`config.mk`:
```
export PLATFORM = asap7
export DESIGN_NAME = uart_rx_fifo
export DESIGN_NICKNAME = d
export VERILOG_FILES = /design/src/rtl/uart_rx_fifo_pkg.sv /design/src/rtl/uart_fifo_mem.sv /design/src/rtl/uart_rx_fifo.sv
export SDC_FILE = /design/constraint.sdc
export NUM_CORES = 1
export LEC_CHECK = 0
export BUFFER_PORTS_ARGS = -buffer_cell BUFx2_ASAP7_75t_R
export CAP_MARGIN = 5
export CORE_UTILIZATION = 45
export CORNER = TC
export CTS_BUF_LIST = BUFx16f_ASAP7_75t_R
export DETAILED_ROUTE_END_ITERATION = 8
export PLACE_DENSITY = 0.65
export SYNTH_ARGS = -nofsm -noshare
export SYNTH_HDL_FRONTEND = slang
export SYNTH_SLANG_ARGS = --single-unit
export TNS_END_PERCENT = 20
```
`constraint.sdc`:
```
# times in ps, capacitances in fF
create_clock -name clk_i -period 510 [get_ports clk_i]
set_input_delay 76.5 -clock clk_i [delete_from_list [all_inputs] [get_ports clk_i]]
set_output_delay 76.5 -clock clk_i [all_outputs]
set_load 1 [all_outputs]
```
`src/rtl/uart_rx_fifo_pkg.sv`:
```
// Shared constants for the UART receive path.
// Entry word layout is {parity_err, stop_err, data}.
package uart_rx_fifo_pkg;

  localparam int MAX_UART_DATA_W = 8;
  localparam int FIFO_DEPTH      = 16;
  localparam int AFULL_THRESH    = 12;

  localparam int ENTRY_W  = MAX_UART_DATA_W + 2;
  localparam int PERR_BIT = MAX_UART_DATA_W + 1;
  localparam int SERR_BIT = MAX_UART_DATA_W;

endpackage

```
`src/rtl/uart_fifo_mem.sv`:
```
// Dual-port register array: synchronous write, asynchronous read.
// Shared by the UART receive and transmit FIFOs.
module uart_fifo_mem #(
  parameter int DEPTH = 16,
  parameter int AW    = 4,
  parameter int DW    = 10
) (
  input  logic          clk_i,
  input  logic          we_i,
  input  logic [AW-1:0] waddr_i,
  input  logic [DW-1:0] wdata_i,
  input  logic [AW-1:0] raddr_i,
  output logic [DW-1:0] rdata_o
);

  logic [DW-1:0] mem [DEPTH];

  always_ff @(posedge clk_i) begin
    if (we_i) begin
      mem[waddr_i] <= wdata_i;
    end
  end

  assign rdata_o = mem[raddr_i];

endmodule

```
`src/rtl/uart_rx_fifo.sv`:
```
// First-word-fall-through receive buffer behind the UART controller.
// Pointers carry a wrap bit; status outputs are registered.
module uart_rx_fifo #(
  parameter int MAX_UART_DATA_W = uart_rx_fifo_pkg::MAX_UART_DATA_W,
  parameter int FIFO_DEPTH      = uart_rx_fifo_pkg::FIFO_DEPTH,
  parameter int ADDR_W          = $clog2(FIFO_DEPTH),
  parameter int AFULL_THRESH    = uart_rx_fifo_pkg::AFULL_THRESH
) (
  input  logic                       clk_i,
  input  logic                       rst_i,
  input  logic                       push_i,
  input  logic [MAX_UART_DATA_W-1:0] data_i,
  input  logic                       parity_err_i,
  input  logic                       stop_err_i,
  input  logic                       pop_i,
  input  logic                       flush_i,
  input  logic                       clr_flags_i,
  output logic [MAX_UART_DATA_W-1:0] rd_data_o,
  output logic                       rd_parity_err_o,
  output logic                       rd_stop_err_o,
  output logic                       empty_o,
  output logic                       full_o,
  output logic                       afull_o,
  output logic [ADDR_W:0]            level_o,
  output logic                       overflow_o,
  output logic                       underflow_o
);

  localparam int EW = MAX_UART_DATA_W + 2;
  localparam logic [ADDR_W:0] ONE = (ADDR_W+1)'(1);
  localparam logic [ADDR_W:0] AF  = (ADDR_W+1)'(AFULL_THRESH);

  logic [ADDR_W:0] wptr_q, rptr_q;
  logic [ADDR_W:0] wptr_d, rptr_d, lvl_d;
  logic            push_ok, pop_ok;
  logic            ovf_d, udf_d;
  logic [EW-1:0]   wdata, rdata;

  always_comb begin
    pop_ok  = pop_i && !empty_o;
    push_ok = push_i && (!full_o || pop_ok);
    wptr_d  = wptr_q;
    rptr_d  = rptr_q;
    ovf_d   = overflow_o && !clr_flags_i;
    udf_d   = underflow_o && !clr_flags_i;
    if (flush_i) begin
      wptr_d = '0;
      rptr_d = '0;
    end else begin
      if (push_ok) wptr_d = wptr_q + ONE;
      if (pop_ok)  rptr_d = rptr_q + ONE;
      // a new event beats a clear in the same cycle
      if (push_i && !push_ok) ovf_d = 1'b1;
      if (pop_i && !pop_ok)   udf_d = 1'b1;
    end
    lvl_d = wptr_d - rptr_d;
  end

  always_ff @(posedge clk_i or posedge rst_i) begin
    if (rst_i) begin
      wptr_q      <= '0;
      rptr_q      <= '0;
      empty_o     <= 1'b1;
      full_o      <= 1'b0;
      afull_o     <= 1'b0;
      level_o     <= '0;
      overflow_o  <= 1'b0;
      underflow_o <= 1'b0;
    end else begin
      wptr_q      <= wptr_d;
      rptr_q      <= rptr_d;
      empty_o     <= (wptr_d == rptr_d);
      full_o      <= (wptr_d[ADDR_W] != rptr_d[ADDR_W]) &&
                     (wptr_d[ADDR_W-1:0] == rptr_d[ADDR_W-1:0]);
      afull_o     <= (lvl_d >= AF);
      level_o     <= lvl_d;
      overflow_o  <= ovf_d;
      underflow_o <= udf_d;
    end
  end

  assign wdata = {parity_err_i, stop_err_i, data_i};

  uart_fifo_mem #(
    .DEPTH (FIFO_DEPTH),
    .AW    (ADDR_W),
    .DW    (EW)
  ) u_mem (
    .clk_i   (clk_i),
    .we_i    (push_ok && !flush_i),
    .waddr_i (wptr_q[ADDR_W-1:0]),
    .wdata_i (wdata),
    .raddr_i (rptr_q[ADDR_W-1:0]),
    .rdata_o (rdata)
  );

  assign rd_data_o       = empty_o ? '0 : rdata[MAX_UART_DATA_W-1:0];
  assign rd_stop_err_o   = !empty_o && rdata[EW-2];
  assign rd_parity_err_o = !empty_o && rdata[EW-1];

endmodule

```
==> flow_summary.ini, run 1 <==
[yosys]
netlist_top_cells_count = AO21x1, DFFHQNx1, NOR2x1
yosysWarnings = 1
synth-compound-area-share_pct = 27.0
ys_top_cells_by_area = DFFHQNx1, AO21x1, NOR2x1, DFFASRHQNx1, OA211x2
synth_area_um2 = 129
synthAdderAreaFrac_pct = 0.362
synth_top_area_share_pct = 36.2
yosysMostFrequentCell = AO21x1
synthFlopType = DFFHQNx1
async_flop_share_pct = 11.1
ys_seq_area_share_pct = 42.1
yosys.area_share.simple_pct = 21.6
synth_comb_area_leader = compound AO/OA/AOI/OAI gates
synth_seq_cells = 180
syn_area_per_cell_um2 = 0.129
yosysUniqueCellTypes = 43
synthXorXnorAreaFrac_pct = 1.39
netlist.top_cell.by_area = DFFHQNx1
syn_inst = 1001

[pwr]
power_density_mw_per_mm2 = 8750
ir_drop_mv = 4.02
p_leak_nw = 130

[clocking]
htree_levels = 4
cts_root_buffer = BUFx16f
postCtsSetupRepairBufs = 0
postCtsResizedCells = 0
cts_hold_buf = 0
cts_buffers = 17
cts_tree = done
clk_path_buf_depth = 2
cts.sinks = 180
clk_latency_ps = 63
clk_pin_slew_ps = 16

[routing]
drc = 0
firstDrtPassIters = 4
via_per_inst = 7.40
wire_per_inst_um = 2.29
drtIter0Drc = 224
vias = 8445
wl_mm = 2.62
ant_nets = 0

[floorplan]
die_w_um = 18.9
core_um2 = 282
ios = 36
dieHeight_um = 18.9
start_util_pct = 45.7
dieArea_um2 = 358
rows = 62

[setup_path]
slowest_stage = DFFASRHQNx1
reg2reg_setup_slack_ps = 108
cp_max_fo = 125
cp_slowest_stage_delay_ps = 73
arrival_ps = 439
cpMostUsedCell = OA21x2
path_cells = BUFx12f, AND2x2, AO21x1, OA21x2, OAI21x1, OA211x2, OA21x2, BUFx2
start_kind = register
crit_buf_inv = 2
worstSetupPathType = register to output port
crit_family = compound AO/OA/AOI/OAI gates
required_ps = 434
cp-end-kind = output port

[sta]
period_share_pct = 101
skew_ps = 7.96
fmaxAchievable_mhz = 1940
rsz0062_at_grt = false
tns_ps = -16.6
slew_violations = 0
finalSetupViolations = 4
setup_slack_ps = -5.87
slew_headroom_pct = 19.7
tightest_slew_ps = 257
fin_crit_ps = 516
hold_violations = 0

[place]
gp_congestion = 0.547
port_buffers = 35
dpl.hpwl_mm = 1.63
preCtsSetupSlack_ps = 94.9

[flow_run]
maxCapViolCount = 0

[outcome]
status = finished with violations
violations = setup timing

[grt]
grt_pass1_vias = 7535
grt_usage_pct = 8.94
grt_pass1_wl_mm = 4.02
grt-ovfl-total = 0
grt_max_degree = 126

[min_path]
hold_path.class = primary input to register

[cells_and_area]
nNetsFinal = 1021
fillCellCount = 1458
antenna_cells = 0
layout-drive-gt1-share_pct = 27.3
syn2layout_area_growth_pct = 8.30
==> logic make-up (layout without fill, tap and decap cells) <==
family / after synthesis / count (layout)
and+or+nand+nor: 311 / 311
DFF: 180 / 180
adders and majority gates: 3 / 3
buffers and inverters: 153 / 150
other: 1 / 20
xor gates and xnor gates: 11 / 11
AOI/OAI and AO/OA: 342 / 342
==> flip-flops by register name, indices dropped and copies added, names as in the netlist, 5 cells and up <==
signal and flops:
rptr_q 5, level_o 5, u_mem.mem 160, wptr_q 5
==> tightest hold or removal path, cell delays in order <==
cell and delay, ps:
BUFx2 13, INVx1 7, AO32x1 19
==> final timing paths <==
check,to,depth (start not counted),start
max in group asynchronous,empty_o,2,rst_i
min in group asynchronous,overflow_o,2,rst_i
min,underflow_o,3,clr_flags_i
max,rd_data_o[3],8,rptr_q[0]
min reg2reg,u_mem.mem[3][9],2,u_mem.mem[3][9]
max reg2reg,afull_o,8,rptr_q[0]
==> area by class of cell <==
class	count	area, um^2	share of cell area (%)
tap	124	3.62	2.59
multi-input combinational	667	64.7	46.4
clock buffer	19	6.09	4.37
tie	20	0.875	0.627
inverter	70	3.11	2.23
timing repair buffer	48	3.92	2.81
clock inverter	13	2.87	2.06
sequential	180	54.2	38.9
==> stage by stage <==
step	utilization (%)	std cells	hold slack, ps	power [mW]	instance area, um^2
CTS	49.4	1141	34.9	1.22	139
global placement	46.2	1109	64.7	0.757	130
global route	49.4	1141	35.0	1.25	139
floorplan	-	1020	63.3	0.721	130
finish	49.4	1141	38.3	1.22	139
detailed placement	46.2	1109	65.1	0.757	130
==> power by group <==
part	internal (mW)	switching [mW]
registers	0.470	0.0263
clock network	0.272	0.201
logic	0.130	0.120
total	0.872	0.347
==> placed cells by master (no fill, tap or decap), types with 3 or more instances in the layout <==
| cell type | instances |
|---|---|
| INVx1 | 67 |
| XNOR2x2 | 8 |
| DFFHQNx1 | 160 |
| INVx2 | 3 |
| CKINVDCx5p33 | 3 |
| NAND2x1 | 74 |
| NOR2x1 | 136 |
| INVx3 | 3 |
| OR3x1 | 15 |
| OR5x1 | 3 |
| AND3x1 | 10 |
| OR4x1 | 3 |
| BUFx3 | 11 |
| AO21x1 | 182 |
| AO31x2 | 4 |
| AND5x1 | 3 |
| BUFx2 | 35 |
| DFFASRHQNx1 | 20 |
| BUFx16f | 19 |
| OAI21x1 | 30 |
| TIEHIx1 | 20 |
| AO32x1 | 4 |
| OA211x2 | 62 |
| AND4x1 | 4 |
| AND2x2 | 56 |
| OA21x2 | 53 |
==> metal layers <==
metal | up-vias | GRT usage, % | wire, um
M1 | 3332 | - | -
M2 | 4674 | 21.6 | 1110
M3 | 390 | 18.1 | 1280
M4 | 49 | 2.00 | 182
M5 | 0 | 1.79 | 40
M6 | 0 | 0 | 0
M7 | - | 0 | 0
(Power assumes the default switching activity.)
==> run 2, diff against run 1 <==
- ABC_AREA: unset -> 1
==> run 2 against run 1 <==
Clock-buffer cell count unchanged; core utilization increased by 0.084 points; cell area decreased by 6.2%; via count decreased by 5.4%; global-route usage decreased by 0.40 points; combinational power decreased by 11%; clock skew increased by 1.5 ps; the run now ends clean.
==> flow_summary.ini, run 2 <==
[setup_path]
reg2reg_depth = 11
cp_max_fo = 81
cp-end-kind = output port
rr_startpoint = rptr_q[0]
path_cells = BUFx3, AO21x1, AO21x1, AND2x2, AO221x1, AOI21x1, BUFx2
required_ps = 434
cp_slowest_stage_delay_ps = 74
start_kind = register
worstSetupPathType = register to output port
regToRegEndpoint = afull_o
slowest_stage = BUFx3
cpMostUsedCell = AO21x1
cp-startpoint = rptr_q[0]
arrival_ps = 405
cp-endpoint = rd_parity_err_o
reg2reg_setup_slack_ps = 109

[cells_and_area]
nNetsFinal = 969
layout-drive-gt1-share_pct = 12.4
post-route-cell-area_um2 = 131
layout.cells.non_filler = 1084
regMostFlops = u_mem.mem
fillCellCount = 1389
final_common_cell = AO21x1
final_cell_mix = AO21x1, NOR2x1, DFFHQNx1
largest_reg_flops = 160
antenna_cells = 0
syn2layout_area_growth_pct = 8.43

[yosys]
yosysWarnings = 1
syn_inst = 941
syn_area_per_cell_um2 = 0.128
yosysUniqueCellTypes = 27
synth_area_um2 = 121
async_flop_share_pct = 11.1
netlist.top_cell.by_area = DFFHQNx1
synth_top_area_share_pct = 38.7
synthFlopType = DFFHQNx1
synth_seq_cells = 180
ys_top_cells_by_area = DFFHQNx1, AO21x1, NOR2x1, DFFASRHQNx1, BUFx2
yosysMostFrequentCell = AO21x1
ys_seq_area_share_pct = 44.9
netlist_top_cells_count = AO21x1, NOR2x1, DFFHQNx1

[min_path]
hold_path.class = primary input to register
hold_depth = 3

[sta]
fmaxAchievable_mhz = 2080
hold_violations = 0
tns_ps = 0
slew_violations = 0
skew_ps = 9.50
finalSetupViolations = 0
tightest_slew_ps = 246
fin_crit_ps = 481
period_share_pct = 94.4
whs_ps = 36.7
slew_headroom_pct = 23.1
rsz0062_at_grt = false

[floorplan]
start_util_pct = 45.7
core_um2 = 264
die_w_um = 18.4
dieHeight_um = 18.4
ios = 36
rows = 60
dieArea_um2 = 338

[pwr]
p_comb_share_pct = 18.7
ir_drop_mv = 4.45
p_switching_uw = 322
p_clk_share_pct = 38.2
power_mw = 1.19
p_leak_nw = 118
power_density_mw_per_mm2 = 9090
pwr-share-seq_pct = 43.1
intPower_uw = 867
p_sw_share_pct = 27.1

[place]
placed_area_um2 = 123
dpl.hpwl_mm = 1.46
port_buffers = 35
gp_congestion = 0.543
post-place-cells = 1053

[grt]
grt_usage_pct = 8.55
grt_max_degree = 82
grt_pass1_wl_mm = 3.70
grt_pass1_vias = 7113
grt-ovfl-total = 0

[clocking]
cts_buffers = 17
clk_path_buf_depth = 2
postCtsResizedCells = 0
cts_tree = done
htree_levels = 4
cts.sinks = 180
clk_latency_ps = 63
cts_hold_buf = 0
clk_pin_slew_ps = 15
cts_root_buffer = BUFx16f
postCtsSetupRepairBufs = 0

[outcome]
status = finished, final reports clean

[routing]
via_per_inst = 7.37
wl_mm = 2.40
drtIter0Drc = 160
firstDrtPassIters = 6
vias = 7986
wire_per_inst_um = 2.21
ant_nets = 0
drc = 0

[flow_run]
maxCapViolCount = 0
-- run 2: cell count changes after synthesis, moves of 8 or more --
cell / before / now
INVx1: 67 / 34
AO21x1: 182 / 366
OA21x2: 53 / 6
OAI21x1: 30 / 11
OR3x1: 15 / 3
AND3x1: 10 / 18
OA211x2: 62 / 0
NOR2x1: 136 / 170
NAND2x1: 74 / 14
AOI21x1: 1 / 15
AND2x2: 56 / 15
-- run 2: metrics by stage --
stage                     setup slack (ps)  utilization, %
after floorplan                        166               -
after global routing                  26.5            49.5
after detailed placement              94.5            46.7
after CTS                             42.7            49.5
after global placement                 100            46.7
final                                 28.7            49.5
-- run 2: worst min-delay path by stage --
stage	startpoint	end
3_5_place_dp	wptr_q[4]	wptr_q[4]
4_1_cts	clr_flags_i	overflow_o
6_report	clr_flags_i	overflow_o
3_3_place_gp	wptr_q[4]	wptr_q[4]
2_1_floorplan	wptr_q[4]	wptr_q[4]
5_1_grt	clr_flags_i	overflow_o
-- run 2: worst max-delay path, delay by kind of cell (launching register included) --
kind | cells | cell delay [ps]
buffers and inverters | 2 | 99
AND/OR/NAND/NOR | 1 | 19
flip-flops | 1 | 64
AO/OA/AOI/OAI | 4 | 120
-- run 2: cell type report --
cell class | count | area, um^2 | share of cell area, %
Multi-Input combinational cell | 643 | 58.8 | 45.0
Clock buffer | 19 | 6.09 | 4.66
Inverter | 39 | 1.84 | 1.40
Sequential cell | 180 | 54.2 | 41.5
Clock inverter | 12 | 1.34 | 1.03
Tie cell | 20 | 0.875 | 0.669
Timing Repair Buffer | 51 | 4.13 | 3.15
Tap cell | 120 | 3.50 | 2.67
-- run 2: cell families (layout without fill, tap and decap cells) --
group                      Yosys count  after routing  synth area share (%)
buffers and inverters              117            121                  6.26
xor gates and xnor gates            10             10                  1.35
AOI/OAI and AO/OA                  404            404                  30.3
DFF                                180            180                  44.9
adders and majority gates            1              1                 0.169
other                                1             20                0.0362
and+or+nand+nor                    228            228                  17.0
-- run 2: power by group through the flow --
stage                     Clock [mW]  Sequential, mW  Combinational (mW)
final                          0.454           0.512               0.223
after global routing           0.469           0.514               0.234
after CTS                      0.456           0.513               0.224
after detailed placement           0           0.523               0.223
after global placement             0           0.523               0.221
after floorplan                    0           0.519               0.192
-- run 2: routing by layer --
layer / part of all wire, % / global-route usage (%) / vias to the layer above / wire (um)
M6: 0 / 0 / 0 / 0
M7: 0 / 0 / - / 0
M3: 46 / 16.1 / 360 / 1110
M2: 46 / 22.3 / 4431 / 1100
M1: - / - / 3152 / -
M5: 1.6 / 1.83 / 0 / 39
M4: 6.5 / 1.65 / 43 / 155
==> run 3, diff against run 2 <==
- RECOVER_POWER: unset -> 100
==> run 3 against run 2 <==
Die area unchanged; fmax grew 1.3%; core utilization down 0.10 points; cell area shrank 0.21%; sequential share of layout area increased by 0.088 points; via count about the same; wire length about the same; sequential power hardly changed; first-iteration DRC count shrank 16%; worst hold slack improved by 0.79 ps; critical endpoint is now rd_data_o[6]; largest cell class unchanged.
==> flow_summary.ini, run 3 (synthesis gave the netlist of run 2 again) <==
[clocking]
cts.sinks = 180
postCtsResizedCells = 0
clk_latency_ps = 63
clk_path_buf_depth = 2
clk_pin_slew_ps = 15
htree_levels = 4
postCtsSetupRepairBufs = 0
cts_buffers = 17
cts_hold_buf = 0
cts_tree = done
cts_root_buffer = BUFx16f

[floorplan]
start_util_pct = 45.7
rows = 60
dieHeight_um = 18.4
ios = 36
dieArea_um2 = 338
core_um2 = 264
die_w_um = 18.4

[setup_path]
cp_max_fo = 24
arrival_ps = 399
worstSetupPathType = register to output port
start_kind = register
cp_slowest_stage_delay_ps = 72
slowest_stage = INVx1
required_ps = 434
cpMostUsedCell = AO21x1
cp-end-kind = output port
path_cells = INVx1, BUFx6f, AO21x1, AO21x1, AO21x1, AO21x1, AOI21x1, BUFx2

[cells_and_area]
final_common_cell = AO21x1
regMostFlops = u_mem.mem
multi_input_area_um2 = 58.7
largest_reg_flops = 160
final_cell_mix = AO21x1, NOR2x1, DFFHQNx1
fillCellCount = 1392
seq_area_um2 = 54.2
nNetsFinal = 969
layout.cells.non_filler = 1084
syn2layout_area_growth_pct = 8.20
layout-drive-gt1-share_pct = 11.8
antenna_cells = 0

[routing]
wire_per_inst_um = 2.22
vias = 7988
via_per_inst = 7.37
firstDrtPassIters = 4
wl_m4_um = 158
wl_mm = 2.40
m2Wirelength_mm = 1.10
drc = 0
ant_nets = 0
route.m3.wl_mm = 1.11
drtIter0Drc = 135

[pwr]
p_switching_uw = 322
power_mw = 1.19
p_leak_nw = 117
p_sw_share_pct = 27.1
intPower_uw = 867
ir_drop_mv = 4.45
p_clk_share_pct = 38.2
p_comb_share_pct = 18.7
power_density_mw_per_mm2 = 9110
pwr-share-seq_pct = 43.1

[grt]
grt_max_degree = 82
grt-ovfl-total = 0
grt_pass1_vias = 7113
grt_pass1_wl_mm = 3.70
grt_usage_pct = 8.55

[sta]
skew_ps = 9.08
hold_violations = 0
whs_ps = 37.5
slew_violations = 0
tns_ps = 0
tightest_slew_ps = 236
slew_headroom_pct = 26.1
setup_slack_ps = 34.8
finalSetupViolations = 0
fin_crit_ps = 475
fmaxAchievable_mhz = 2100
rsz0062_at_grt = false
period_share_pct = 93.2

[outcome]
status = finished, final reports clean

[flow_run]
maxCapViolCount = 0

[place]
dpl.hpwl_mm = 1.46
port_buffers = 35
post-place-cells = 1053
preCtsSetupSlack_ps = 94.5
gp_congestion = 0.543

[min_path]
hold_path.class = primary input to register
[run 3: cell types whose count changed in the layout (fill, tap and decap cells not counted)]
| cell | before | now |
|---|---|---|
| BUFx2 | 35 | 42 |
| BUFx3 | 13 | 6 |
| INVx1 | 34 | 38 |
| INVx2 | 5 | 1 |
| NOR2x1 | 170 | 172 |
| NOR2x2 | 2 | 0 |
[run 3: metal layers]
layer | part of all wire [%] | track usage (%)
M2 | 46 | 22.3
M3 | 46 | 16.1
M4 | 6.6 | 1.65
M5 | 1.5 | 1.83
M6 | 0 | 0
M7 | 0 | 0
[run 3: layout make-up]
| class | instances | area share, % |
|---|---|---|
| clock buffer | 19 | 4.67 |
| inverter | 39 | 1.36 |
| tie | 20 | 0.670 |
| sequential | 180 | 41.5 |
| tap | 120 | 2.68 |
| timing repair buffer | 51 | 3.08 |
| multi-input combinational | 643 | 45.0 |
| clock inverter | 12 | 1.03 |
[run 3: path summary, 6_finish.rpt]
kind                        startpoint      endpoint  slack (ps)  cells after the start
min                        clr_flags_i    overflow_o          38                      3
min reg2reg                  wptr_q[4]     wptr_q[4]          65                      1
min in group asynchronous        rst_i    level_o[4]          55                      2
max reg2reg                  rptr_q[0]       afull_o          98                     12
max in group asynchronous        rst_i       empty_o         375                      2
max                          rptr_q[0]  rd_data_o[6]          35                      8
[run 3: power by group through the flow]
stage                     combinational (mW)  sequential (mW)  clock [mW]
after global placement                 0.221            0.523           0
final                                  0.222            0.512       0.454
after CTS                              0.224            0.513       0.456
after global routing                   0.234            0.514       0.469
after floorplan                        0.192            0.519           0
after detailed placement               0.223            0.523           0
[run 3: per-stage QoR]
stage,instance area (um^2),util [%]
final,131,49.4
after global placement,123,46.7
after detailed placement,123,46.7
after floorplan,121,-
after global routing,131,49.4
after CTS,131,49.5
[run 3: critical path: cells and delay by family (launching register included)]
| family | cells | cell delay [ps] |
|---|---|---|
| flops | 1 | 59 |
| buf+inv | 3 | 150 |
| compound gates | 5 | 112 |
